--- config.mk ---
export PLATFORM = asap7
export DESIGN_NAME = decoder_scan
export DESIGN_NICKNAME = d
export VERILOG_FILES = /design/src/rtl/decoder_scan.sv
export SDC_FILE = /design/constraint.sdc
export NUM_CORES = 1
export LEC_CHECK = 0
export BUFFER_PORTS_ARGS = -buffer_cell BUFx2_ASAP7_75t_R
export CORE_MARGIN = 1
export CORE_UTILIZATION = 52
export CORNER = BC
export DETAILED_ROUTE_END_ITERATION = 7
export HOLD_SLACK_MARGIN = 12.0
export PLACE_DENSITY = 0.88
export SLEW_MARGIN = 25
export SYNTH_ARGS = -nofsm -noshare
export SYNTH_HDL_FRONTEND = slang
export SYNTH_HIERARCHICAL = 1
export SYNTH_MINIMUM_KEEP_SIZE = 0
export SYNTH_SLANG_ARGS = --single-unit
--- constraint.sdc ---
# times in ps, capacitances in fF
create_clock -name CLK -period 340 [get_ports CLK]
set_clock_uncertainty 15 [all_clocks]
set_input_delay 17 -clock CLK [delete_from_list [all_inputs] [get_ports CLK]]
set_output_delay 17 -clock CLK [all_outputs]
set_load 5 [all_outputs]
--- src/rtl/decoder_scan.sv ---
// Registered one-hot decoder with an auto-scanning mode: in scan mode the
// asserted output walks through all N positions, dwelling DWELL+1 cycles each.

module decoder_scan_lane #(
  parameter int SEL_W = 5,
  parameter int LANE  = 0
) (
  input  logic [SEL_W-1:0] sel,
  input  logic             en,
  output logic             hit
);
  localparam logic [SEL_W-1:0] LANE_IDX = SEL_W'(LANE);

  assign hit = en && (sel == LANE_IDX);
endmodule

module decoder_scan #(
  parameter int SEL_W   = 5,
  parameter int DWELL_W = 16
) (
  input  logic                  CLK,
  input  logic                  RESET,
  input  logic                  EN,
  input  logic                  MODE,
  input  logic [SEL_W-1:0]      IN,
  input  logic                  LOAD,
  input  logic [DWELL_W-1:0]    DWELL,
  output logic [2**SEL_W-1:0]   OUT,
  output logic [SEL_W-1:0]      IDX,
  output logic                  WRAP
);
  localparam int               N       = 2**SEL_W;
  localparam logic [SEL_W-1:0] IDX_MAX = SEL_W'(N - 1);

  typedef enum logic {S_DEC, S_SCAN} state_e;

  state_e               state_q, state_d;
  logic [SEL_W-1:0]     idx_q, idx_d;
  logic [DWELL_W-1:0]   cnt_q, cnt_d;
  logic                 wrap_q, wrap_d;
  logic [N-1:0]         out_q, out_d;
  logic                 out_en;

  // OUT is always decoded from the next index, so it can only ever be
  // zero or the single bit matching IDX.
  always_comb begin
    state_d = state_q;
    idx_d   = idx_q;
    cnt_d   = cnt_q;
    wrap_d  = 1'b0;
    out_en  = 1'b0;
    case (state_q)
      S_DEC: begin
        cnt_d = '0;
        if (MODE) begin
          state_d = S_SCAN;
          out_en  = 1'b1;
        end else if (EN) begin
          idx_d  = IN;
          out_en = 1'b1;
        end
      end
      S_SCAN: begin
        if (!MODE) begin
          state_d = S_DEC;
          cnt_d   = '0;
          if (EN) begin
            idx_d  = IN;
            out_en = 1'b1;
          end
        end else if (LOAD) begin
          idx_d  = IN;
          cnt_d  = '0;
          out_en = 1'b1;
        end else if (EN) begin
          out_en = 1'b1;
          // Live DWELL compare: lowering it below the count forces an advance.
          if (cnt_q >= DWELL) begin
            cnt_d  = '0;
            idx_d  = idx_q + SEL_W'(1);
            wrap_d = (idx_q == IDX_MAX);
          end else begin
            cnt_d = cnt_q + DWELL_W'(1);
          end
        end else begin
          out_en = 1'b1;
        end
      end
      default: begin
        state_d = S_DEC;
        cnt_d   = '0;
      end
    endcase
  end

  for (genvar i = 0; i < N; i++) begin : g_lane
    decoder_scan_lane #(.SEL_W(SEL_W), .LANE(i)) u_lane (
      .sel (idx_d),
      .en  (out_en),
      .hit (out_d[i])
    );
  end

  always_ff @(posedge CLK) begin
    if (RESET) begin
      state_q <= S_DEC;
      idx_q   <= '0;
      cnt_q   <= '0;
      wrap_q  <= 1'b0;
      out_q   <= '0;
    end else begin
      state_q <= state_d;
      idx_q   <= idx_d;
      cnt_q   <= cnt_d;
      wrap_q  <= wrap_d;
      out_q   <= out_d;
    end
  end

  assign OUT  = out_q;
  assign IDX  = idx_q;
  assign WRAP = wrap_q;
endmodule
Yosys cells after proc, flatten, opt, wreduce, memory -nomap -nowiden
Index checks and enable logic that the tools add are counted.
- add/subtract/negate cells: 2
- $mul: 0
- divide/modulo/power cells: 0
- $lt $le $gt $ge: 1
- equality and inequality tests: 33
- shift-type cells: 0
- mux-type cells: 15
- bitwise operators: 4
- reduce and logical (&&, ||, !) cells: 34
- operator list (kind ; number):
    5-bit == test (second input constant) ; 17
    16-bit two-way mux ; 4
    5-bit by 4-bit == test with 1-bit output (second input constant) ; 8
    1-bit logical AND ; 32
    16-bit one-hot mux with 2 select lines ; 1
    5-bit two-way mux ; 6
    5-bit by 3-bit == test with 1-bit output (second input constant) ; 4
    16-bit by 1-bit adder with 16-bit output (second input constant) ; 1
    16-bit >= comparator ; 1
    5-bit by 2-bit == test with 1-bit output (second input constant) ; 2
    5-bit one-hot mux with 2 select lines ; 1
    6-bit OR reduction ; 1
    5-bit by 1-bit adder with 5-bit output (second input constant) ; 1
    5-bit by 1-bit == test with 1-bit output (second input constant) ; 1
    5-bit logical NOT ; 1
    4-bit inequality test (second input constant) ; 1
    1-bit NOT ; 4
    1-bit two-way mux ; 3
- register bits after elaboration: 55
- latch bits: 0
- RAM bits: 0
- bits in read-only memories: 0
- input bits: 26
- output and inout bits: 38
- word-level logic and storage cells: 94
- memories kept: 0

Longest topological paths before layout
Gate-level depths: netlist (run 1).
- depth in word-level cells: 8
- depth in mapped cells: 12
- mapped depth without buffers: 10

Hierarchy
Netlist (run 1), hierarchy kept.
- by module, submodules not included (module ; instances ; cells each ; area each (sq um)):
    decoder_scan ; 1 ; 291 ; 38.739
    decoder_scan_lane at g_lane[11].u_lane ... ; 6 ; 4 ; 0.525
    decoder_scan_lane at g_lane[12].u_lane ... ; 6 ; 3 ; 0.423
    decoder_scan_lane at g_lane[1].u_lane ... ; 4 ; 4 ; 0.467
    decoder_scan_lane at g_lane[13].u_lane ... ; 4 ; 2 ; 0.379
    decoder_scan_lane at g_lane[10].u_lane ... ; 4 ; 5 ; 0.335
    decoder_scan_lane at g_lane[15].u_lane ... ; 5 ; 3 ; 0.248
    decoder_scan_lane at g_lane[0].u_lane ; 1 ; 4 ; 0.335
    decoder_scan_lane at g_lane[16].u_lane ; 1 ; 3 ; 0.292
    decoder_scan_lane at g_lane[31].u_lane ; 1 ; 2 ; 0.204

Least setup slack after synthesis (run 1)
OpenSTA, ideal clock, no wires.
- path type: register to register
- start: reg cnt_q[12]
- end: reg out_q[15], in the netlist OUT[15]
- library setup time: 15.0 ps
- data arrival time: 354.8 ps
- required time: 310.0 ps
- path slack: -44.8 ps
- stages on the path, launching flop included: 10
- clock period less this slack: 384.8 ps
- cell sequence: DFFHQNx1 > XNOR2x2 > OR5x1 > NOR3x1 > AO211x2 > AND5x1 > OR3x1 > AND4x1 > AND3x2 > AND2x2
- word-level cells in the longest chain between the ends: 8
- RTL lines (item ; line ; source):
    start: declaration ; 39 ; logic [DWELL_W-1:0] cnt_q, cnt_d;
    start signal: assignment ; 114 ; cnt_q <= cnt_d;
    16-bit >= comparator ; 78 ; if (cnt_q >= DWELL) begin
    5-bit two-way mux ; 78 ;
    5-bit two-way mux ; 75 ; end else if (EN) begin
    5-bit two-way mux ; 71 ; end else if (LOAD) begin
    5-bit two-way mux ; 64 ; if (!MODE) begin
    5-bit one-hot mux with 2 select lines ; 52 ; case (state_q)
    named net idx_d[2] ; 38 ; logic [SEL_W-1:0] idx_q, idx_d;
    5-bit by 4-bit == test with 1-bit output ; 14 ; assign hit = en && (sel == LANE_IDX);
    1-bit logical AND ; 14 ;
    named net out_d[15] ; 41 ; logic [N-1:0] out_q, out_d;
    end signal: assignment ; 116 ; out_q <= out_d;
    end: declaration ; 41 ;
The timed path passes the listed nets, and every way through them passes these cells.
A chain may end at the register's enable or synchronous reset.

Final worst setup path (run 1)
- start: reg cnt_q[5]
- end: reg out_q[10], in the netlist OUT[10]
Same word-level chain as after synthesis.

==> out/metrics.cfg, run 1 <==
[run_status]
status=completed

[detailed_routing]
drt_first_pass_iters=4
wl_m2_um=322
viasPerCell=6.35
m3_wirelength_um=471
ant_nets=0
drt_iter0_drc=124
routed_wl_um=923
vias=3698
drcViolationCount=0
wl_m4_um=79
wire_per_inst_um=1.59

[cts]
tritoncts=built
htreeDepth=2
clk_pin_slew_ps=36
clock-sinks=55
cts_inserted_buffers=5
clockBufferDepth=2
post-cts-setup-buffers=0
root_buffer=BUFx2
clkLatencyLatePin_ps=44

[place]
place_congestion=0.514
port_buffers=63
placed_area_um2=59.4
dp_hpwl_um=691

[die]
core_um2=96.1
core.rowCount=36
die_w_um=11.9
die_area_um2=142
initial_core_util_pct=53.3
ios=64
die_h_um=11.9

[worst_setup_path]
start_kind=register
path_class=reg2reg
cp_data_arrival_time_ps=354
worstPathMaxFanout=11
crit_required_ps=361
endpoint_kind=register
r2r_cells=11

[global_route]
grt_first_pass_wirelength_mm=1.53
overflow=0
grt_usage_pct=8.27
grt_max_degree=33
grt_pass1_vias=3592

[power]
powerDensity_mw_per_mm2=8430
leakage_nw=40.4
irDropWorstVdd_mv=3.02

[synth]
ys_seq_area_share_pct=31.3
netlist_area_um2=51.2
syn_area_per_cell_um2=0.128
synth_most_common_cell=INVx1
yosys.cell_types.count=43
yosys-top-cells-area=DFFHQNx1 31%, AND5x2 11%, INVx1 7.8%, AND2x2 7.5%, NOR2x1 3.8%
synthCells=401
synth_seq_cells=55
syn_nets=427
yosys_warnings=64
ys_top_cells_by_count=91 x INVx1, 55 x DFFHQNx1, 44 x AND2x2, 22 x NOR2x1, 20 x AND5x2
yosys.area.top_type=DFFHQNx1
ys.flop_type=DFFHQNx1
yosysTopAreaCellShare_pct=31.3
async_flop_share_pct=0

[sta]
grt_setup_unrepaired=false
hold_viol=0
finalCriticalPeriod_ps=333
period_share_pct=97.9
fmax_mhz=3000
worstMarginPinSlew_ps=100
slew-limit-headroom_pct=68.7
maxSlewViolCount=0
setup_viol=0

[finish]
multi_input_area_um2=30.3
seq_area_um2=16.1
num-nets-final=535
fillCellCount=458
fin_util_pct=64.9
area_delta_synth_final_pct=21.7
drive_above_1_share_pct=50.0
final_cell_area_um2=62.3
diodes=0

[min_path]
hold_depth=5
min_path_type=in2reg

[job]
max-cap-violations=0

[cells by family after synthesis]
kind of cell / synth area share, %
buffers and inverters: 9.65
adders and majority gates: 0.512
xor gates and xnor gates: 4.10
and+or+nand+nor: 42.5
AOI/OAI and AO/OA: 11.9
DFF: 31.3
[critical path: stages (launching register included)]
cell      delay (ps)
DFFHQNx2          56
OR2x2             20
AND5x1            17
AO221x2           30
AO211x2           27
AND5x1            26
OR3x2             38
BUFx3             27
INVx1              8
AND4x1            23
AND3x2            20
AND2x2            15
[through the flow]
stage	setup TNS, ps	std cells	total power [mW]	setup WS [ps]	hold slack [ps]
4_1_cts	0	582	0.526	9.46	13.2
3_5_place_dp	0	549	0.367	9.90	16.6
3_3_place_gp	0	549	0.365	15.8	15.6
2_1_floorplan	-2.13	401	0.342	-1.46	-1.32
6_report	0	582	0.525	7.01	14.3
5_1_grt	0	582	0.538	0.100	12.8
[path summary, 6_finish.rpt]
| kind | from | endpoint | slack [ps] |
|---|---|---|---|
| worst max-delay path | cnt_q[5] | OUT[10] | 7 |
| worst min-delay path | IN[3] | IDX[3] | 14 |
| worst max register to register | cnt_q[5] | OUT[10] | 7 |
| worst min register to register | IDX[4] | WRAP | 39 |
[layout by cell type, fill, tap and decap left out, types with 2 or more instances in the layout]
| cell | synthesis | routed |
|---|---|---|
| OAI21x1 | 4 | 4 |
| BUFx6f | 2 | 4 |
| OR2x2 | 11 | 11 |
| AND5x1 | 3 | 3 |
| AND2x2 | 44 | 44 |
| AOI21x1 | 5 | 5 |
| AO21x1 | 4 | 4 |
| AND5x2 | 20 | 20 |
| XNOR2x2 | 5 | 5 |
| AOI211x1 | 3 | 3 |
| AND4x1 | 14 | 14 |
| AO221x1 | 2 | 2 |
| OA31x2 | 3 | 3 |
| AND2x4 | 6 | 6 |
| AOI221x1 | 2 | 2 |
| AND4x2 | 5 | 5 |
| OR5x1 | 4 | 4 |
| AO22x1 | 2 | 2 |
| OA211x2 | 3 | 3 |
| AND3x2 | 10 | 10 |
| BUFx2 | 8 | 94 |
| DFFHQNx1 | 55 | 51 |
| MAJx2 | 2 | 2 |
| OA21x2 | 3 | 3 |
| DFFHQNx2 | 0 | 4 |
| OAI22x1 | 3 | 3 |
| XOR2x2 | 7 | 7 |
| INVx1 | 91 | 91 |
| OR3x2 | 0 | 3 |
| AND3x1 | 11 | 11 |
| AO211x2 | 2 | 2 |
| BUFx3 | 1 | 20 |
| NOR2x1 | 22 | 22 |
| OR4x1 | 3 | 3 |
| NAND2x1 | 13 | 13 |
| OR3x1 | 18 | 15 |
| OA22x2 | 2 | 2 |
[routing by layer]
layer | vias up | global-route usage (%) | share of wire [%]
M7 | - | 0 | 0
M6 | 0 | 0 | 0
M5 | 0 | 3.32 | 5.4
M4 | 47 | 2.52 | 8.6
M3 | 187 | 18.0 | 51
M2 | 1905 | 16.2 | 35
M1 | 1559 | - | -
[power by group]
part	internal, mW	total [mW]	switching (mW)
Clock	0.0832	0.161	0.0778
Combinational	0.0479	0.115	0.0668
Sequential	0.247	0.249	0.00193
Total	0.379	0.525	0.147
[flip-flops by register name, summed over array words and instances (netlist names)]
| register | flops |
|---|---|
| cnt_q | 16 |
| IDX | 5 |
| OUT | 32 |
| WRAP | 1 |
| state_q | 1 |
[what timing repair did]
action | in CTS | in global routing
endpoints found under the setup margin | 0 | 2
endpoints found under the hold margin | 24 | 0
hold buffers | 25 | 0
gates resized for setup | 0 | 1
[area by class of cell]
type | instances | area share (%)
multi-input cells | 244 | 48.6
well taps | 72 | 3.37
repair buffers | 112 | 14.0
clock buffers | 8 | 1.78
inverters | 91 | 6.39
flip-flops and latches | 55 | 25.8
No activity file was read; power rests on OpenSTA's default activity.
==> run 2: changes to the inputs <==
- CORE_UTILIZATION: 52 -> 50
- PLACE_DENSITY: 0.88 -> 0.86
==> out/metrics.cfg, run 2 (synthesis results as in run 1) <==
[worst_setup_path]
path_class=reg2reg
cp_slowest_cell=DFFHQNx2
cp_data_arrival_time_ps=357
cp.buffers_inverters=1
ff2ff_setup_slack_ps=4
critical_path.max_stage_delay_ps=48
endpoint_kind=register
start_kind=register
cp_cell_sequence=XNOR2x2 > OR5x1 > NOR3x1 > AO211x2 > AND4x2 > OR3x2 > BUFx6f > AND2x4 > AND5x2 > AND2x2
worstPathMaxFanout=32
crit_family=simple AND/OR/NAND/NOR gates
crit_required_ps=361

[place]
port_buffers=63
dp_hpwl_um=670
place_congestion=0.525

[die]
die_h_um=12.1
core.rowCount=37
core_um2=100
die_area_um2=147
initial_core_util_pct=51.0
ios=64
die_w_um=12.1

[run_status]
status=completed

[sta]
period_share_pct=98.8
setup_viol=0
finalCriticalPeriod_ps=336
maxSlewViolCount=0
fmax_mhz=2980
worstMarginPinSlew_ps=186
hold_viol=0
slew-limit-headroom_pct=42.0

[cts]
clk_pin_slew_ps=37
htreeDepth=2
tritoncts=built
root_buffer=BUFx2
clockBufferDepth=2
clkLatencyLatePin_ps=45
cts_inserted_buffers=5
clock-sinks=55

[detailed_routing]
vias=3747
viasPerCell=6.32
wire_per_inst_um=1.57
drt_iter0_drc=87
ant_nets=0
routed_wl_um=932
drcViolationCount=0
drt_first_pass_iters=4

[finish]
final_cell_mix=95 x BUFx2, 91 x INVx1, 51 x DFFHQNx1, 44 x AND2x2, 24 x BUFx3
fin_util_pct=63.0
drive_above_1_share_pct=50.9
diodes=0
area_delta_synth_final_pct=23.4
largest_reg_flops=32
num-nets-final=544
final_common_cell=BUFx2

[power]
irDropWorstVdd_mv=4.51
powerDensity_mw_per_mm2=8220
leakage_nw=41.3
total_power_mw=0.519

[global_route]
grt_first_pass_wirelength_mm=1.54
grt_usage_pct=7.67
grt_pass1_vias=3597
overflow=0
grt_max_degree=42

[min_path]
min_path_type=in2reg

[job]
max-cap-violations=0

run 2: cell types whose count changed in the layout (fill, tap and decap cells not counted):
cell	change
BUFx4f	+1
INVx5	+1
BUFx3	+4
BUFx2	+1
BUFx6f	+3
BUFx12	-1
run 2: routing by layer:
metal / vias to the layer above / routed length, um / share of wire [%] / track usage (%)
M7: - / 0 / 0 / 0
M6: 0 / 0 / 0 / 0
M5: 0 / 35 / 3.8 / 2.17
M4: 40 / 65 / 7.0 / 1.96
M3: 170 / 484 / 52 / 17.0
M2: 1959 / 346 / 37 / 15.9
M1: 1578 / - / - / -
run 2: tightest hold or removal path, cell delays in order:
cell	delay [ps]
BUFx2	12
OR3x1	19
AO211x2	20
BUFx2	12
AOI21x1	6
run 2: final cells by class:
cell class	instances	area, um^2
Fill cell	496	37.1
Multi-Input combinational cell	244	30.3
Sequential cell	55	16.1
Timing Repair Buffer	121	9.68
Inverter	91	3.98
Tap cell	74	2.16
Clock buffer	7	0.919
Clock inverter	1	0.102
run 2: final timing paths:
kind	from	end	cells after the start
hold / removal	LOAD	cnt_q[14]	5
setup / recovery	cnt_q[13]	OUT[7]	10
setup reg to reg	cnt_q[13]	OUT[7]	10
hold reg to reg	cnt_q[5]	cnt_q[5]	2
run 2: power by group:
part	total, mW	internal [mW]	switching, mW
Sequential	0.250	0.247	0.00205
Clock	0.150	0.0694	0.0810
Combinational	0.119	0.0518	0.0677
Total	0.519	0.369	0.151
run 2: repair_timing:
item / CTS / global route
resized for setup: 0 / 1
hold buffers: 26 / 1
setup buffers: 0 / 7
setup endpoints to repair: 0 / 15
endpoints found under the hold margin: 23 / 1
run 2: metrics by stage:
step                instance area, um^2  TNS (ps)  setup WS [ps]  hold WS [ps]  cells
floorplan                          51.3     -2.13          -1.46         -1.32    401
global route                       63.2    -0.435         -0.435          13.2    593
CTS                                62.4         0           3.31          12.5    585
detailed placement                 59.5         0           1.96          17.2    551
global placement                   59.5         0           5.92          16.9    551
finish                             63.2         0           4.05          13.6    593
==> run 3: changes to the inputs <==
- SETUP_SLACK_MARGIN: default -> 40.0
==> out/metrics.cfg, run 3 (synthesis results as in run 1) <==
[worst_setup_path]
start_kind=register
cp-endpoint=OUT[2]
ff2ff_setup_slack_ps=15
worstPathMaxFanout=7
path_class=reg2reg
cp_data_arrival_time_ps=346
endpoint_kind=register
crit_start=cnt_q[4]
r2r_cells=11
r2r-start=cnt_q[4]
crit_required_ps=360
r2r_end=OUT[2]

[finish]
final_cell_area_um2=69.0
drive_above_1_share_pct=56.8
largest_reg_flops=32
area_delta_synth_final_pct=34.8
final_cell_mix=93 x BUFx2, 86 x INVx1, 52 x DFFHQNx1, 44 x AND2x2, 43 x BUFx3
final_common_cell=BUFx2
instances_no_fill=632
diodes=0
num-nets-final=584
fin_util_pct=68.8

[cts]
htreeDepth=2
clockBufferDepth=2
clkLatencyLatePin_ps=45
root_buffer=BUFx2
clk_pin_slew_ps=39
tritoncts=built
cts_inserted_buffers=5
clock-sinks=55

[detailed_routing]
vias=4345
drcViolationCount=0
routed_wl_mm=1.27
drt_first_pass_iters=2
drt_iter0_drc=116
ant_nets=0
viasPerCell=6.88
wire_per_inst_um=2.00

[place]
place_congestion=0.515
dp_hpwl_um=686
placed_area_um2=59.7
port_buffers=63
pre_cts_ws_ps=9.57
dp.cells=552

[min_path]
hold_depth=6
min_path_type=in2reg

[die]
initial_core_util_pct=51.0
core.rowCount=37
die_h_um=12.1
ios=64
die_w_um=12.1
die_area_um2=147
core_um2=100

[global_route]
grt_max_degree=33
overflow=0
grt_first_pass_wirelength_mm=1.93
grt_pass1_vias=4026
grt_usage_pct=9.87

[power]
total_power_mw=0.551
leakage_nw=47.6
irDropWorstVdd_mv=3.34
powerDensity_mw_per_mm2=7990

[sta]
grt_setup_unrepaired=true
worstMarginPinSlew_ps=123
holdWs_ps=14.1
maxSlewViolCount=0
slew-limit-headroom_pct=61.5
fmax_mhz=3070
setup_viol=0
finalSetupTns_ps=0
finalCriticalPeriod_ps=325
period_share_pct=95.7
setup_ws_ps=14.7
hold_viol=0

[job]
max-cap-violations=0

[run_status]
status=completed

-- run 3: changes by cell type in the layout (fill, tap and decap cells not counted), sizes merged --
| cell | delta |
|---|---|
| OR3 | +5 |
| INV | -1 |
| BUF | +35 |
-- run 3: worst min path at each step --
stage	from	to	slack, ps
floorplan	RESET	cnt_q[10]	-1
global placement	RESET	cnt_q[10]	16
detailed placement	RESET	cnt_q[11]	16
CTS	RESET	cnt_q[11]	15
global route	RESET	cnt_q[11]	15
finish	RESET	cnt_q[11]	14
-- run 3: layout make-up --
type / count / area [um^2]
sequential: 55 / 16.1
multi-input combinational: 249 / 31.7
timing repair buffer: 156 / 14.1
inverter: 91 / 4.05
clock buffer: 7 / 0.875
tap: 74 / 2.16
fill: 408 / 31.3
-- run 3: worst max-delay path: stages, from the launching register on --
cell	delay, ps
DFFHQNx2	49
XOR2x2	25
AND5x1	29
AO221x2	29
AO211x2	34
BUFx6f	17
AOI21x1	8
OA21x2	26
BUFx2	23
INVx1	12
AND5x2	30
AND2x2	15
-- run 3: metal layers --
metal / wire [um] / track usage, %
M7: 0 / 0
M6: 0 / 0
M5: 41 / 1.95
M4: 148 / 2.31
M3: 649 / 22.3
M2: 426 / 20.8
-- run 3: report_power, final --
group / total (mW) / leakage (nW) / switching [mW] / internal, mW
combinational: 0.159 / 37.7 / 0.0818 / 0.0770
sequential: 0.250 / 9.19 / 0.00219 / 0.247
clock: 0.143 / 0.718 / 0.0796 / 0.0633
-- run 3: repair_timing --
item / in CTS / in global routing
setup buffers: 30 / 9
resized for setup: 28 / 11
hold buffers: 23 / 0
endpoints found under the hold margin: 22 / 0
cloned: 9 / 2
endpoints found under the setup margin: 32 / 44
pin swaps: 23 / 16
